`src/rtl/if_fetch_stage.sv`:
```
// ---------------------------------------------------------------------------
// if_fetch_stage
//
// Instruction-fetch stage of the 5-stage MIPS pipeline. It owns the PC, a
// variable-latency ready/valid request to instruction memory, and the IF/ID
// pipeline register that feeds decode. It applies redirects from decode
// (j/jal/jr via PCSrc) and EX (taken beq), plus hazard-unit stall and flush.
//
// Optional build macro: IF_PERF_CNT_EN adds perf_fetch_cnt / perf_drop_cnt.
//
// Ports:
//   clk            pipeline clock
//   reset          asynchronous, active-low reset
//   stall_i        hold PC and IF/ID (load-use)
//   flush_i        force a bubble into IF/ID (overrides stall)
//   PCSrc          00 seq, 01 j/jal, 10 jr, 11 treated as seq
//   jump_target    j/jal target from decode
//   jr_target      forwarded rs value from decode
//   branch_taken   EX resolved a taken beq
//   branch_target  EX branch target
//   imem_req       fetch request valid
//   imem_addr      fetch address (word aligned)
//   imem_ready     memory accepts request and returns data this cycle
//   imem_rdata     instruction, valid when imem_req & imem_ready
//   IR             IF/ID instruction
//   PC_plus4       IF/ID PC+4
//   id_valid       IF/ID holds a real instruction
//   perf_fetch_cnt (IF_PERF_CNT_EN) instructions loaded into IF/ID
//   perf_drop_cnt  (IF_PERF_CNT_EN) discarded responses / dropped buffers
// ---------------------------------------------------------------------------
module if_fetch_stage #(
  parameter logic [31:0] RESET_PC  = 32'h0040_0000,
  parameter logic [31:0] NOP_INSTR = 32'h0000_0000
) (
  input  logic        clk,
  input  logic        reset,
  input  logic        stall_i,
  input  logic        flush_i,
  input  logic [1:0]  PCSrc,
  input  logic [31:0] jump_target,
  input  logic [31:0] jr_target,
  input  logic        branch_taken,
  input  logic [31:0] branch_target,
  output logic        imem_req,
  output logic [31:0] imem_addr,
  input  logic        imem_ready,
  input  logic [31:0] imem_rdata,
  output logic [31:0] IR,
  output logic [31:0] PC_plus4,
  output logic        id_valid
`ifdef IF_PERF_CNT_EN
  ,
  output logic [31:0] perf_fetch_cnt,
  output logic [31:0] perf_drop_cnt
`endif
);

  localparam logic [1:0] S_FETCH = 2'd0;
  localparam logic [1:0] S_DROP  = 2'd1;  // waiting on a stale request
  localparam logic [1:0] S_HOLD  = 2'd2;  // fetched word parked during stall

  logic [1:0]  state_q, state_d;
  logic [31:0] pc_q, pc_d;
  logic [31:0] pend_q, pend_d;
  logic [31:0] buf_q, buf_d;
  logic [31:0] bufpc4_q, bufpc4_d;
  logic [31:0] ir_q, ir_d;
  logic [31:0] pc4_q, pc4_d;
  logic        valid_q, valid_d;
  logic        run_q;   // low until the first clock after reset release

  logic        jredir, redirect, accept, deliver, drop_evt;
  logic [31:0] target_raw, target, pc_plus4, dlv_ir, dlv_pc4;

  // A decode jump only counts when decode holds a real, non-stalled instr.
  assign jredir   = ((PCSrc == 2'b01) || (PCSrc == 2'b10)) && valid_q && !stall_i;
  assign redirect = branch_taken || jredir;

  // EX branch is older than the decode jump, so it wins.
  assign target_raw = branch_taken      ? branch_target :
                      (PCSrc == 2'b01)  ? jump_target   : jr_target;
  assign target     = {target_raw[31:2], 2'b00};

  assign imem_req  = run_q && (state_q != S_HOLD);
  assign imem_addr = pc_q;
  assign accept    = imem_req && imem_ready;
  assign pc_plus4  = pc_q + 32'd4;

  always_comb begin
    state_d  = state_q;
    pc_d     = pc_q;
    pend_d   = pend_q;
    buf_d    = buf_q;
    bufpc4_d = bufpc4_q;
    deliver  = 1'b0;
    drop_evt = 1'b0;
    dlv_ir   = imem_rdata;
    dlv_pc4  = pc_plus4;
    case (state_q)
      S_FETCH: begin
        if (accept) begin
          if (redirect) begin
            pc_d     = target;
            drop_evt = 1'b1;
          end else if (!stall_i) begin
            deliver = 1'b1;
            pc_d    = pc_plus4;
          end else begin
            buf_d    = imem_rdata;
            bufpc4_d = pc_plus4;
            pc_d     = pc_plus4;
            state_d  = S_HOLD;
          end
        end else if (redirect) begin
          // Address must stay stable until the memory answers.
          pend_d  = target;
          state_d = S_DROP;
        end
      end
      S_DROP: begin
        if (redirect) pend_d = target;
        if (accept) begin
          pc_d     = redirect ? target : pend_q;
          drop_evt = 1'b1;
          state_d  = S_FETCH;
        end
      end
      S_HOLD: begin
        dlv_ir  = buf_q;
        dlv_pc4 = bufpc4_q;
        if (redirect) begin
          pc_d     = target;
          drop_evt = 1'b1;
          state_d  = S_FETCH;
        end else if (!stall_i) begin
          deliver = 1'b1;
          state_d = S_FETCH;
        end
      end
      default: state_d = S_FETCH;
    endcase
  end

  // IF/ID: flush > stall > delivery > bubble.
  always_comb begin
    ir_d    = ir_q;
    pc4_d   = pc4_q;
    valid_d = valid_q;
    if (flush_i) begin
      ir_d    = NOP_INSTR;
      valid_d = 1'b0;
    end else if (!stall_i) begin
      if (deliver) begin
        ir_d    = dlv_ir;
        pc4_d   = dlv_pc4;
        valid_d = 1'b1;
      end else begin
        ir_d    = NOP_INSTR;
        valid_d = 1'b0;
      end
    end
  end

  always_ff @(posedge clk or negedge reset) begin
    if (!reset) begin
      state_q  <= S_FETCH;
      pc_q     <= RESET_PC;
      pend_q   <= RESET_PC;
      buf_q    <= NOP_INSTR;
      bufpc4_q <= 32'd0;
      ir_q     <= NOP_INSTR;
      pc4_q    <= 32'd0;
      valid_q  <= 1'b0;
      run_q    <= 1'b0;
    end else begin
      state_q  <= state_d;
      pc_q     <= pc_d;
      pend_q   <= pend_d;
      buf_q    <= buf_d;
      bufpc4_q <= bufpc4_d;
      ir_q     <= ir_d;
      pc4_q    <= pc4_d;
      valid_q  <= valid_d;
      run_q    <= 1'b1;
    end
  end

  assign IR       = ir_q;
  assign PC_plus4 = pc4_q;
  assign id_valid = valid_q;

`ifdef IF_PERF_CNT_EN
  logic [31:0] fetch_cnt_q, drop_cnt_q;
  logic        fetch_evt;

  // A delivery is only kept when not flushed (stall already excludes it).
  assign fetch_evt = deliver && !flush_i;

  always_ff @(posedge clk or negedge reset) begin
    if (!reset) begin
      fetch_cnt_q <= 32'd0;
      drop_cnt_q  <= 32'd0;
    end else begin
      if (fetch_evt && (fetch_cnt_q != 32'hFFFF_FFFF)) fetch_cnt_q <= fetch_cnt_q + 32'd1;
      if (drop_evt && (drop_cnt_q != 32'hFFFF_FFFF))   drop_cnt_q  <= drop_cnt_q + 32'd1;
    end
  end

  assign perf_fetch_cnt = fetch_cnt_q;
  assign perf_drop_cnt  = drop_cnt_q;
`else
  logic unused_drop;
  assign unused_drop = drop_evt;
`endif

endmodule

```
`config.mk`:
```
export PLATFORM = ihp-sg13g2
export DESIGN_NAME = if_fetch_stage
export DESIGN_NICKNAME = d
export VERILOG_FILES = /design/src/rtl/if_fetch_stage.sv
export SDC_FILE = /design/constraint.sdc
export NUM_CORES = 1
export LEC_CHECK = 0
export ABC_AREA = 1
export BUFFER_PORTS_ARGS = -buffer_cell sg13g2_buf_2
export CAP_MARGIN = 20
export CORE_MARGIN = 20
export CORE_UTILIZATION = 45
export CTS_CLUSTER_DIAMETER = 120
export CTS_CLUSTER_SIZE = 4
export DETAILED_ROUTE_END_ITERATION = 12
export PLACE_DENSITY_LB_ADDON = 0.08
export SLEW_MARGIN = 20
export SYNTH_ARGS = -nofsm -noshare
export SYNTH_HDL_FRONTEND = slang
export SYNTH_SLANG_ARGS = --single-unit
```
`constraint.sdc`:
```
create_clock -name clk -period 3.9 [get_ports clk]
set_clock_uncertainty 0.15 [all_clocks]
set_input_delay 0.39 -clock clk [delete_from_list [all_inputs] [get_ports clk]]
set_output_delay 0.39 -clock clk [all_outputs]
set_load 0.1 [all_outputs]
```
# After elaboration in Yosys (flattened, before gate mapping)
# Index checks and enable logic that the tools add are counted.
# op_classes
n_eq_ne	14
add_sub_neg	1
reduce_logical	15
muxes	30
bitwise	3
# op_table
cell	count
32-bit 2-to-1 mux	13
32-bit one-hot mux with 3 select lines	1
32-bit one-hot mux with 2 select lines	1
32-bit by 3-bit adder with 32-bit output, second input constant	1
2-bit 2-to-1 mux	7
3-bit inequality test, second input constant	4
2-bit inequality test, second input constant	5
4-bit AND reduction	2
1-bit 2-to-1 mux	6
2-bit one-hot mux with 3 select lines	1
5-bit AND reduction	1
2-bit by 1-bit == test with 1-bit output, second input constant	2
2-bit == test, second input constant	2
1-bit logical AND	4
1-bit NOT	3
3-bit AND reduction	1
3-bit nonzero test	1
2-bit logical NOT	1
1-bit logical OR	2
2-bit by 1-bit inequality test with 1-bit output, second input constant	1
1-bit one-hot mux with 2 select lines	1
2-bit AND reduction	1
2-bit nonzero test	1
1-bit logical NOT	1
# word_totals
ff_bits	196
word_cells	72

# Longest topological paths before layout
# Gate-level depths: netlist of run 1.
# logic_depth
ltp_word	11
ltp_mapped	16

# Worst setup path after synthesis of run 1
# Ideal clock, no wire load.
# synth_path
kind	register -> register
start	register state_q[1]
end	register pend_q[18]
required_time_ns	3.622
period_less_slack_ns	2.474
stages_incl_launch_ff	16
slack_ns	1.426
setup_time_ns	0.128
arrival_time_ns	2.195
n_path_buf	4
cell_sequence	dfrbpq_1 -> buf_1 -> inv_1 -> nor2_1 -> buf_1 -> nor2b_1 -> nand2_1 -> nor2_1 -> nand2_1 -> nand2_1 -> nor2_1 -> buf_1 -> inv_1 -> buf_1 -> nand2_1 -> o21ai_1
# synth_via
elab_chain_cells	5
elab_cells_between_ends	9
# synth_lines
item	line_no	source
start: declaration	62	logic [1:0] state_q, state_d;
start signal: assignment	176	state_q <= state_d;
2-bit inequality test	84	assign imem_req = run_q && (state_q != S_HOLD);
1-bit logical AND	84	
named net imem_req	44	output logic imem_req,
1-bit logical AND	86	assign accept = imem_req && imem_ready;
2-bit inequality test (no source line)	n/a	
2-bit AND reduction (no source line)	n/a	
end signal: assignment	178	pend_q <= pend_d;
end: declaration	64	logic [31:0] pend_q, pend_d;
# The timed path passes the listed nets, and every way through them passes these cells.
# A chain may end at the register's enable or synchronous reset.

# Final worst setup path of run 1
# layout_path
start	register pc_q[3], in the netlist imem_addr[3]
end	register pc4_q[29], in the netlist PC_plus4[29]
# layout_via
elab_chain_cells	2
# layout_lines
item	line_no	source
start: declaration	63	logic [31:0] pc_q, pc_d;
start signal: assignment	177	pc_q <= pc_d;
32-bit by 3-bit adder with 32-bit output	87	assign pc_plus4 = pc_q + 32'd4;
32-bit 2-to-1 mux	99	case (state_q)
end signal: assignment	182	pc4_q <= pc4_d;
end: declaration	68	logic [31:0] pc4_q, pc4_d;
# No other way between the ends.

==> flow_summary.json, run 1 <==
{
  "num_antenna_cells": 0,
  "synth.net_count": 1374,
  "clock_path_buffers": 3,
  "core-area_sq_um": 39600,
  "grt_usage": 0.0934,
  "layout.nets": 1706,
  "comb_power_share": 0.236,
  "post-place-ws_ns": 1.27,
  "fill_cells": 2256,
  "cts_resized": 0,
  "finalCritPeriodShare": 0.669,
  "ys_types": 26,
  "start_util": 0.464,
  "cts_tree": "built",
  "cts_max_level": 5,
  "maxSlewHeadroom": 0.878,
  "fp.dieH_um": 242,
  "drtIter0Drc": 406,
  "port-buffer-count": 227,
  "gp_congestion": 0.587,
  "drive_above_1_share": 0.183,
  "area_delta_synth_final_pct": 21.6,
  "grt.busiest_layer": "Metal2",
  "firstDrtPassIters": 4,
  "finalWirelength_um": 41300,
  "status": "complete, but fails checks",
  "finalHoldViolations": 0,
  "cp.required_ns": 4.01,
  "switchingPower_uw": 2050,
  "rows": 52,
  "cp-end-kind": "flip-flop",
  "cts_buffers": 49,
  "stdcell_area_sq_um": 22400,
  "drv_slew": 0,
  "taps": 0,
  "gr-usage-metal2": 0.209,
  "setup_tns_ns": 0,
  "vias": 9190,
  "grtUsagemetal3": 0.168,
  "syn_inst": 1238,
  "syn_area_sq_um": 18400,
  "drv_cap": 0,
  "ys_warn_count": 1,
  "worstReg2RegEnd": "PC_plus4[29]$_DFFE_PN0P_",
  "grt-ovfl-total": 0,
  "root_buffer": "buf_8",
  "layout_min_cycle_time_ns": 2.61,
  "power_frac_seq": 0.507,
  "numClockSinks": 196,
  "die_area_sq_um": 58600,
  "synth.area.top_cells": "dfrbpq_1 (52%), a21oi_1 (8.1%), o21ai_1 (6.6%)",
  "drv_fanout": 1,
  "hp-class": "in2reg",
  "yosys-top-cells-count": "dfrbpq_1 (196), inv_1 (173), a21oi_1 (165), nand2_1 (151), o21ai_1 (134)",
  "hold_start": "imem_ready",
  "powerDensity_nw_per_um2": 319,
  "hold_buffers": 0,
  "r2r_cells": 12,
  "grt_max_degree": 17,
  "clk_latency_ns": 0.37,
  "yosysMostFrequentCell": "dfrbpq_1",
  "clockPowerShare": 0.257,
  "crit_path_max_fanout": 6,
  "ir_drop_uv": 15200,
  "synth_area_leader_cell": "dfrbpq_1",
  "io_pins": 234,
  "yosysSeqAreaShare": 0.522,
  "grt_pass1_wl_um": 64100,
  "r2r_slack_ns": 1.29,
  "fmax_ghz": 0.383,
  "rsz0062_at_grt": "false",
  "grt_pass1_vias": 9780,
  "final-seq-area_sq_um": 9600,
  "total_power_uw": 7130,
  "leakage_uw": 1.20,
  "metal4_usage": 0,
  "yosys_most_used_dff": "dfrbpq_1",
  "p_int_uw": 5080,
  "synth_seq_cells": 196,
  "wl_per_cell_um": 26.3,
  "swShare": 0.288,
  "post_synth.cell_area_avg_sq_um": 14.8,
  "hold_depth": 2,
  "crit_path_start_kind": "flip-flop",
  "violations": "fanout limit",
  "critical_path_class": "reg2reg",
  "drc": 0,
  "post-dp-hpwl_um": 33200,
  "worst_pin_slew_ns": 0.307,
  "yosysTopAreaCellShare": 0.522,
  "ant_nets": 0,
  "routed_via_density": 5.85,
  "worst_slack_ns": 1.29,
  "finalSetupViolations": 0,
  "reg2reg_from": "imem_addr[3]$_DFFE_PN0P_",
  "cts_setup_buffers": 0,
  "path_clk_slew_ns": 0.03,
  "multi_input_area_sq_um": 7170,
  "die_width_um": 242,
  "antenna_found_initial": 0,
  "cp.arrival_ns": 2.72,
  "whs_endpoint": "state_q[0]$_DFFE_PN0P_",
  "place_area_sq_um": 20800
}
worst max-delay path by stage:
stage                                         from                        end  cells past startpoint
after floorplan             state_q[1]$_DFFE_PN0P_     pend_q[18]$_DFFE_PN0P_                     15
after global placement    imem_addr[3]$_DFFE_PN0P_   PC_plus4[29]$_DFFE_PN0P_                     12
after detailed placement  imem_addr[3]$_DFFE_PN0P_   PC_plus4[29]$_DFFE_PN0P_                     12
after CTS                 imem_addr[3]$_DFFE_PN0P_   PC_plus4[29]$_DFFE_PN0P_                     12
after global routing      imem_addr[3]$_DFFE_PN0P_  imem_addr[31]$_DFFE_PN0P_                     14
final                     imem_addr[3]$_DFFE_PN0P_   PC_plus4[29]$_DFFE_PN0P_                     12
cells in the final DEF (no fill, tap or decap), types with 7 or more instances in the layout:
cell type	instances
xnor2_1	14
and2_1	7
a221oi_1	19
mux2_1	19
nand3_1	51
nor2_1	111
buf_1	140
a22oi_1	68
nand2_1	151
a21oi_1	165
o21ai_1	134
buf_8	33
inv_1	177
buf_16	16
a21o_1	13
buf_2	230
dfrbpq_1	196
through the flow:
stage          cells  hold slack [ns]  utilization
6_report        1572           0.0320        0.564
5_1_grt         1572           0.0119        0.564
4_1_cts         1572           0.0168        0.564
3_5_place_dp    1519            0.119        0.526
3_3_place_gp    1519            0.118        0.526
2_1_floorplan   1238            0.107            -
flip-flops by register name, summed over array words and instances (netlist names):
name,flops
IR,32
PC_plus4,32
buf_q,32
bufpc4_q,32
id_valid,1
imem_addr,32
pend_q,32
run_q,1
state_q,2
critical path, cell delays in order, from the launching register on:
cell      delay, ns
dfrbpq_1       0.22
nand2_2        0.10
nor3_2         0.16
nand4_1        0.23
nor3_2         0.18
nand3_1        0.25
nor3_2         0.21
nand3_1        0.27
nor3_2         0.24
nand3_1        0.20
nand2_1        0.11
a21oi_1        0.07
a21o_1         0.11
kinds of logic (layout without fill, tap and decap cells):
family                    count (synthesis)  in the layout  synth area share
AOI/OAI and AO/OA                       399            399             0.212
xor gates and xnor gates                 16             16            0.0126
buffers and inverters                   262            596            0.0872
DFF                                     196            196             0.522
muxes                                    19             19            0.0188
other                                     1              1          0.000395
and+or+nand+nor                         345            345             0.147
final cells by class:
cell class	instances	area share
Multi-Input combinational cell	779	0.321
Timing Repair Buffer	370	0.139
Sequential cell	196	0.430
Inverter	173	0.0421
Clock inverter	4	0.000974
Clock buffer	49	0.0673
Tie cell	1	0.000325
power groups by stage:
stage / clock (uW) / combinational, uW / sequential (uW)
after detailed placement: 0 / 1690 / 3640
after global routing: 1940 / 1830 / 3650
after floorplan: 0 / 561 / 4290
after global placement: 0 / 1670 / 3630
after CTS: 1860 / 1700 / 3620
final: 1840 / 1680 / 3610
per-layer routing:
layer | wire [um] | up-vias
Metal5 | 0 | -
Metal4 | 606 | 0
Metal3 | 20700 | 95
Metal2 | 19900 | 4136
Metal1 | - | 4959
No activity file was read; power rests on OpenSTA's default activity.
==> run 2, diff against run 1 <==
==> constraint.sdc (replaced) <==
create_clock -name clk -period 2.3 [get_ports clk]
set_clock_uncertainty 0.15 [all_clocks]
set_input_delay 0.23 -clock clk [delete_from_list [all_inputs] [get_ports clk]]
set_output_delay 0.23 -clock clk [all_outputs]
set_load 0.1 [all_outputs]
==> run 2 against run 1 <==
  * The run still ends with fanout limit unresolved
  * Sequential cell count is the same
  * Register-to-register slack lost 1.1 ns
  * Critical path depth increased by 3
  * Core utilization increased by 2.1 points
  * Power up 70%
  * Worst setup slack got worse by 1.1 ns
  * Non-clock buffer count is 61 higher
  * Fmax up 23%
  * Combinational power increased by 73%
  * Hold slack improved by 0.0033 ns
==> flow_summary.json, run 2 (synthesis results as in run 1) <==
{
  "final_core_util": 0.585,
  "drv_slew": 0,
  "grt_max_degree": 17,
  "cts_max_level": 5,
  "cts_buffers": 49,
  "drv_cap": 0,
  "cts_resized": 0,
  "ant_nets": 0,
  "post-dp-hpwl_um": 34000,
  "drc": 0,
  "finalWirelength_um": 42400,
  "crit_path_start_kind": "flip-flop",
  "multi_input_area_sq_um": 7180,
  "grt_pass1_wl_um": 65000,
  "core-area_sq_um": 39600,
  "port-buffer-count": 227,
  "leakage_uw": 1.17,
  "root_buffer": "buf_8",
  "worst_pin_slew_ns": 0.368,
  "grt_pass1_vias": 9857,
  "routed_via_density": 5.82,
  "fmax_ghz": 0.472,
  "gp_congestion": 0.591,
  "setup_tns_ns": 0,
  "most-common-layout-cells": "buf_2 (235), dfrbpq_1 (192), inv_1 (177), a21oi_1 (165), buf_1 (160)",
  "drive_above_1_share": 0.183,
  "layout.nets": 1767,
  "drv_fanout": 1,
  "fill_cells": 2168,
  "finalHoldViolations": 0,
  "vias": 9522,
  "antenna_found_initial": 0,
  "fp.dieH_um": 242,
  "cp-end-kind": "flip-flop",
  "drtIter0Drc": 450,
  "violations": "fanout limit",
  "path_clk_slew_ns": 0.03,
  "layout_min_cycle_time_ns": 2.12,
  "num_antenna_cells": 0,
  "cp.arrival_ns": 2.21,
  "die_width_um": 242,
  "powerDensity_nw_per_um2": 524,
  "taps": 0,
  "io_pins": 234,
  "clock_path_buffers": 3,
  "status": "complete, but fails checks",
  "grt_usage": 0.0947,
  "rows": 52,
  "rsz0062_at_grt": "false",
  "clk_latency_ns": 0.37,
  "wl_per_cell_um": 25.9,
  "start_util": 0.464,
  "hp-class": "in2reg",
  "critical_path_class": "reg2reg",
  "cts_tree": "built",
  "finalSetupViolations": 0,
  "cp.required_ns": 2.39,
  "maxSlewHeadroom": 0.853,
  "grt-ovfl-total": 0,
  "final-seq-area_sq_um": 9610,
  "ir_drop_uv": 6950,
  "layout_commonest_cell": "buf_2",
  "firstDrtPassIters": 4,
  "numClockSinks": 196,
  "finalCritPeriodShare": 0.921,
  "die_area_sq_um": 58600,
  "whs_ns": 0.0353,
  "area_delta_synth_final_pct": 26.1,
  "crit_path_max_fanout": 4
}
run 2: changes by cell type in the layout (fill, tap and decap cells not counted):
| cell | delta |
|---|---|
| buf_4 | +1 |
| dfrbpq_1 | -4 |
| buf_8 | +2 |
| buf_1 | +20 |
| dfrbpq_2 | +4 |
| nor2b_1 | -1 |
| buf_2 | +5 |
| dlygate4sd3_1 | +35 |
| nor2b_2 | +1 |
run 2: path summary, 6_finish.rpt:
check | startpoint | end | slack (ns) | cells after the start
max | imem_addr[3]$_DFFE_PN0P_ | PC_plus4[25]$_DFFE_PN0P_ | 0.18 | 15
min in group asynchronous | reset | imem_addr[14]$_DFFE_PN0P_ | 0.33 | 2
max reg2reg | imem_addr[3]$_DFFE_PN0P_ | PC_plus4[25]$_DFFE_PN0P_ | 0.18 | 15
min | branch_target[8] | pend_q[8]$_DFFE_PN0P_ | 0.04 | 5
min reg2reg | pend_q[0]$_DFFE_PN0P_ | pend_q[0]$_DFFE_PN0P_ | 0.13 | 1
max in group asynchronous | reset | PC_plus4[26]$_DFFE_PN0P_ | 1.01 | 5
run 2: worst max-delay path, cell delays in order, from the launching register on:
cell	delay (ns)
dfrbpq_2	0.21
nand2_2	0.08
nor3_2	0.10
nand4_1	0.16
nor3_2	0.11
nand3_1	0.11
buf_4	0.10
nor3_2	0.12
nand3_1	0.13
buf_1	0.13
inv_1	0.09
nand3_1	0.12
a22oi_1	0.15
buf_2	0.12
o21ai_1	0.06
o21ai_1	0.04
run 2: per-stage QoR:
step / power [uW] / area [sq um] / setup WS, ns / cells
2_1_floorplan: 8230 / 18400 / 0.0787 / 1238
3_3_place_gp: 9020 / 21000 / 0.201 / 1542
3_5_place_dp: 9060 / 21000 / 0.0926 / 1542
4_1_cts: 12200 / 23200 / 0.0782 / 1632
5_1_grt: 12600 / 23200 / 0.00707 / 1635
6_report: 12200 / 23200 / 0.183 / 1635
run 2: area by class of cell:
| type | count | area share |
|---|---|---|
| sequential | 196 | 0.414 |
| timing repair buffer | 431 | 0.169 |
| clock buffer | 51 | 0.0655 |
| inverter | 173 | 0.0406 |
| tie | 1 | 0.000313 |
| multi-input combinational | 779 | 0.309 |
| clock inverter | 4 | 0.000939 |
run 2: power breakdown:
part	switching, uW	internal (uW)
clock	1040	2080
sequential	326	5810
combinational	2130	775
total	3490	8660
run 2: timing repair:
| action | in CTS | in global routing |
|---|---|---|
| endpoints found under the hold margin | 67 | 0 |
| setup endpoints to repair | 0 | 10 |
| setup buffers | 0 | 3 |
| hold buffers | 35 | 0 |
run 2: layer usage:
metal,wire (um),track usage,up-vias
Metal5,0,0,-
Metal4,442,0,0
Metal3,21300,0.171,91
Metal2,20600,0.212,4353
Metal1,-,-,5078
==> run 3, diff against run 2 <==
--- a/config.mk
+++ b/config.mk
@@ -8,7 +8,7 @@
 export ABC_AREA = 1
 export BUFFER_PORTS_ARGS = -buffer_cell sg13g2_buf_2
 export CAP_MARGIN = 20
-export CORE_MARGIN = 20
+export CORE_MARGIN = 24
 export CORE_UTILIZATION = 45
 export CTS_CLUSTER_DIAMETER = 120
 export CTS_CLUSTER_SIZE = 4
==> run 3 against run 2 <==
  * Sequential power barely moved
  * Clock power about the same
  * Fmax fell by 2.1%
  * Final cell count grew 0.12%
  * Register-to-register slack got worse by 0.05 ns
  * The run still ends with fanout limit unresolved
  * Largest power group unchanged
  * Worst setup slack lost 0.046 ns
  * Global-route usage shrank 0.49 points
  * First-iteration DRC count fell by 6.0%
  * Critical endpoint is now imem_addr[31]$_DFFE_PN0P_
  * Via count decreased by 0.88%
  * Cell area about the same
  * Critical path depth rose by 2
==> flow_summary.json, run 3 (synthesis results as in run 1) <==
{
  "status": "complete, but fails checks",
  "violations": "fanout limit",
  "numClockSinks": 196,
  "taps": 0,
  "crit_start": "imem_addr[3]$_DFFE_PN0P_",
  "hold_start": "jr_target[15]",
  "io_pins": 234,
  "power_frac_seq": 0.504,
  "area_delta_synth_final_pct": 26.1,
  "cts_tree": "built",
  "path_clk_slew_ns": 0.03,
  "final-seq-area_sq_um": 9610,
  "rows": 52,
  "drv_cap": 0,
  "hp-class": "in2reg",
  "critPathSlowestCell": "dfrbpq_2",
  "drive_above_1_share": 0.185,
  "crit_path_start_kind": "flip-flop",
  "firstDrtPassIters": 4,
  "layout_min_cycle_time_ns": 2.16,
  "comb_power_share": 0.239,
  "worst_pin_slew_ns": 0.376,
  "cp.arrival_ns": 2.26,
  "die_area_sq_um": 62600,
  "drv_slew": 0,
  "clock_path_buffers": 3,
  "cp_slowest_stage_delay_ns": 0.20,
  "grt_usage": 0.0898,
  "finalSetupViolations": 0,
  "fmax_ghz": 0.462,
  "hold_depth": 5,
  "drv_fanout": 1,
  "die_width_um": 250,
  "multi_input_area_sq_um": 7180,
  "worstPathCellList": "nand2_2, nor3_2, nand4_1, nor3_2, nand3_1, buf_4, nor3_2, nand3_1, buf_1, nor3_2, buf_8, nand2_2, nand2_1, nand3_1, nand2_1, nand2_1, a21oi_1",
  "crit_top_cell": "nor3_2",
  "gp_congestion": 0.568,
  "grt_pass1_wl_um": 65100,
  "num_antenna_cells": 0,
  "r2r_cells": 17,
  "layout_commonest_cell": "buf_2",
  "swShare": 0.289,
  "path_delay_family": "simple AND/OR/NAND/NOR gates",
  "most-common-layout-cells": "buf_2 (237), dfrbpq_1 (192), inv_1 (177), a21oi_1 (165), buf_1 (162)",
  "worst-path-buf-inv": 3,
  "finalHoldViolations": 0,
  "cts_buffers": 49,
  "ir_drop_uv": 17800,
  "switchingPower_uw": 3510,
  "powerDensity_nw_per_um2": 525,
  "vias": 9438,
  "routed_via_density": 5.77,
  "clockPowerShare": 0.257,
  "whs_endpoint": "pend_q[15]$_DFFE_PN0P_",
  "maxSlewHeadroom": 0.850,
  "p_int_uw": 8660,
  "fp.dieH_um": 250,
  "clk_latency_ns": 0.38,
  "leakage_uw": 1.18,
  "cp.required_ns": 2.40,
  "final_core_util": 0.584,
  "grt_pass1_vias": 9912,
  "whs_ns": 0.0222,
  "cts_max_level": 5,
  "post-dp-hpwl_um": 34800,
  "r2r_slack_ns": 0.14,
  "crit_path_max_fanout": 6,
  "drtIter0Drc": 423,
  "ant_nets": 0,
  "wl_per_cell_um": 26.4,
  "fill_cells": 2159,
  "cp-end-kind": "flip-flop",
  "grt_max_degree": 17,
  "start_util": 0.463,
  "total_power_uw": 12200,
  "grt-ovfl-total": 0,
  "reg2reg_from": "imem_addr[3]$_DFFE_PN0P_",
  "root_buffer": "buf_8",
  "setup_tns_ns": 0,
  "worstReg2RegEnd": "imem_addr[31]$_DFFE_PN0P_",
  "antenna_found_initial": 0,
  "layout.nets": 1770,
  "finalCritPeriodShare": 0.941,
  "critical_path_class": "reg2reg",
  "port-buffer-count": 227,
  "drc": 0,
  "core-area_sq_um": 39700,
  "finalWirelength_um": 43100
}
run 3: changes by cell type in the layout (fill, tap and decap cells not counted):
cell / previous run / this run
dlygate4sd3_1: 35 / 33
nand2_2: 3 / 4
nand2_1: 151 / 150
buf_1: 160 / 162
buf_2: 235 / 237
run 3: cell type report:
class,count,area share
clock buffer,50,0.0652
timing repair buffer,434,0.169
inverter,173,0.0406
multi-input combinational,779,0.310
sequential,196,0.414
clock inverter,4,0.000939
tie,1,0.000313
run 3: worst max-delay path by stage:
stage	to	slack, ns	cells past startpoint
after floorplan	PC_plus4[29]$_DFFE_PN0P_	0.08	13
after global placement	PC_plus4[29]$_DFFE_PN0P_	0.18	12
after detailed placement	PC_plus4[29]$_DFFE_PN0P_	0.14	12
after CTS	PC_plus4[29]$_DFFE_PN0P_	0.13	12
after global routing	imem_addr[31]$_DFFE_PN0P_	-0.02	17
final	imem_addr[31]$_DFFE_PN0P_	0.14	17
run 3: worst reg2reg max path, stage by stage (launching register included):
cell and delay (ns):
dfrbpq_2 0.20, nand2_2 0.08, nor3_2 0.10, nand4_1 0.15, nor3_2 0.11, nand3_1 0.11, buf_4 0.10, nor3_2 0.14
nand3_1 0.17, buf_1 0.11, nor3_2 0.11, buf_8 0.11, nand2_2 0.06, nand2_1 0.08, nand3_1 0.10, nand2_1 0.05
nand2_1 0.05, a21oi_1 0.07
run 3: metal layers:
metal	wire, um	GRT usage	vias up
Metal5	0	0	-
Metal4	515	0	0
Metal3	21700	0.163	107
Metal2	20900	0.199	4236
Metal1	-	-	5095
run 3: power groups by stage:
stage | sequential, uW | clock [uW] | combinational, uW
final | 6130 | 3130 | 2910
after global routing | 6200 | 3310 | 3150
after CTS | 6140 | 3160 | 2950
after detailed placement | 6170 | 0 | 2900
after global placement | 6150 | 0 | 2880
after floorplan | 7280 | 0 | 951
run 3: repair_timing:
item,CTS,global route
gates resized for setup,0,1
setup endpoints to repair,0,12
hold buffers,33,0
setup buffers,0,3
hold endpoints to repair,65,0
run 3: through the flow:
| step | instance area (sq um) | instances | setup WS (ns) |
|---|---|---|---|
| floorplan | 18400 | 1238 | 0.0787 |
| global placement | 21100 | 1547 | 0.184 |
| detailed placement | 21100 | 1547 | 0.136 |
| CTS | 23100 | 1634 | 0.126 |
| global route | 23200 | 1637 | -0.0200 |
| finish | 23200 | 1637 | 0.136 |
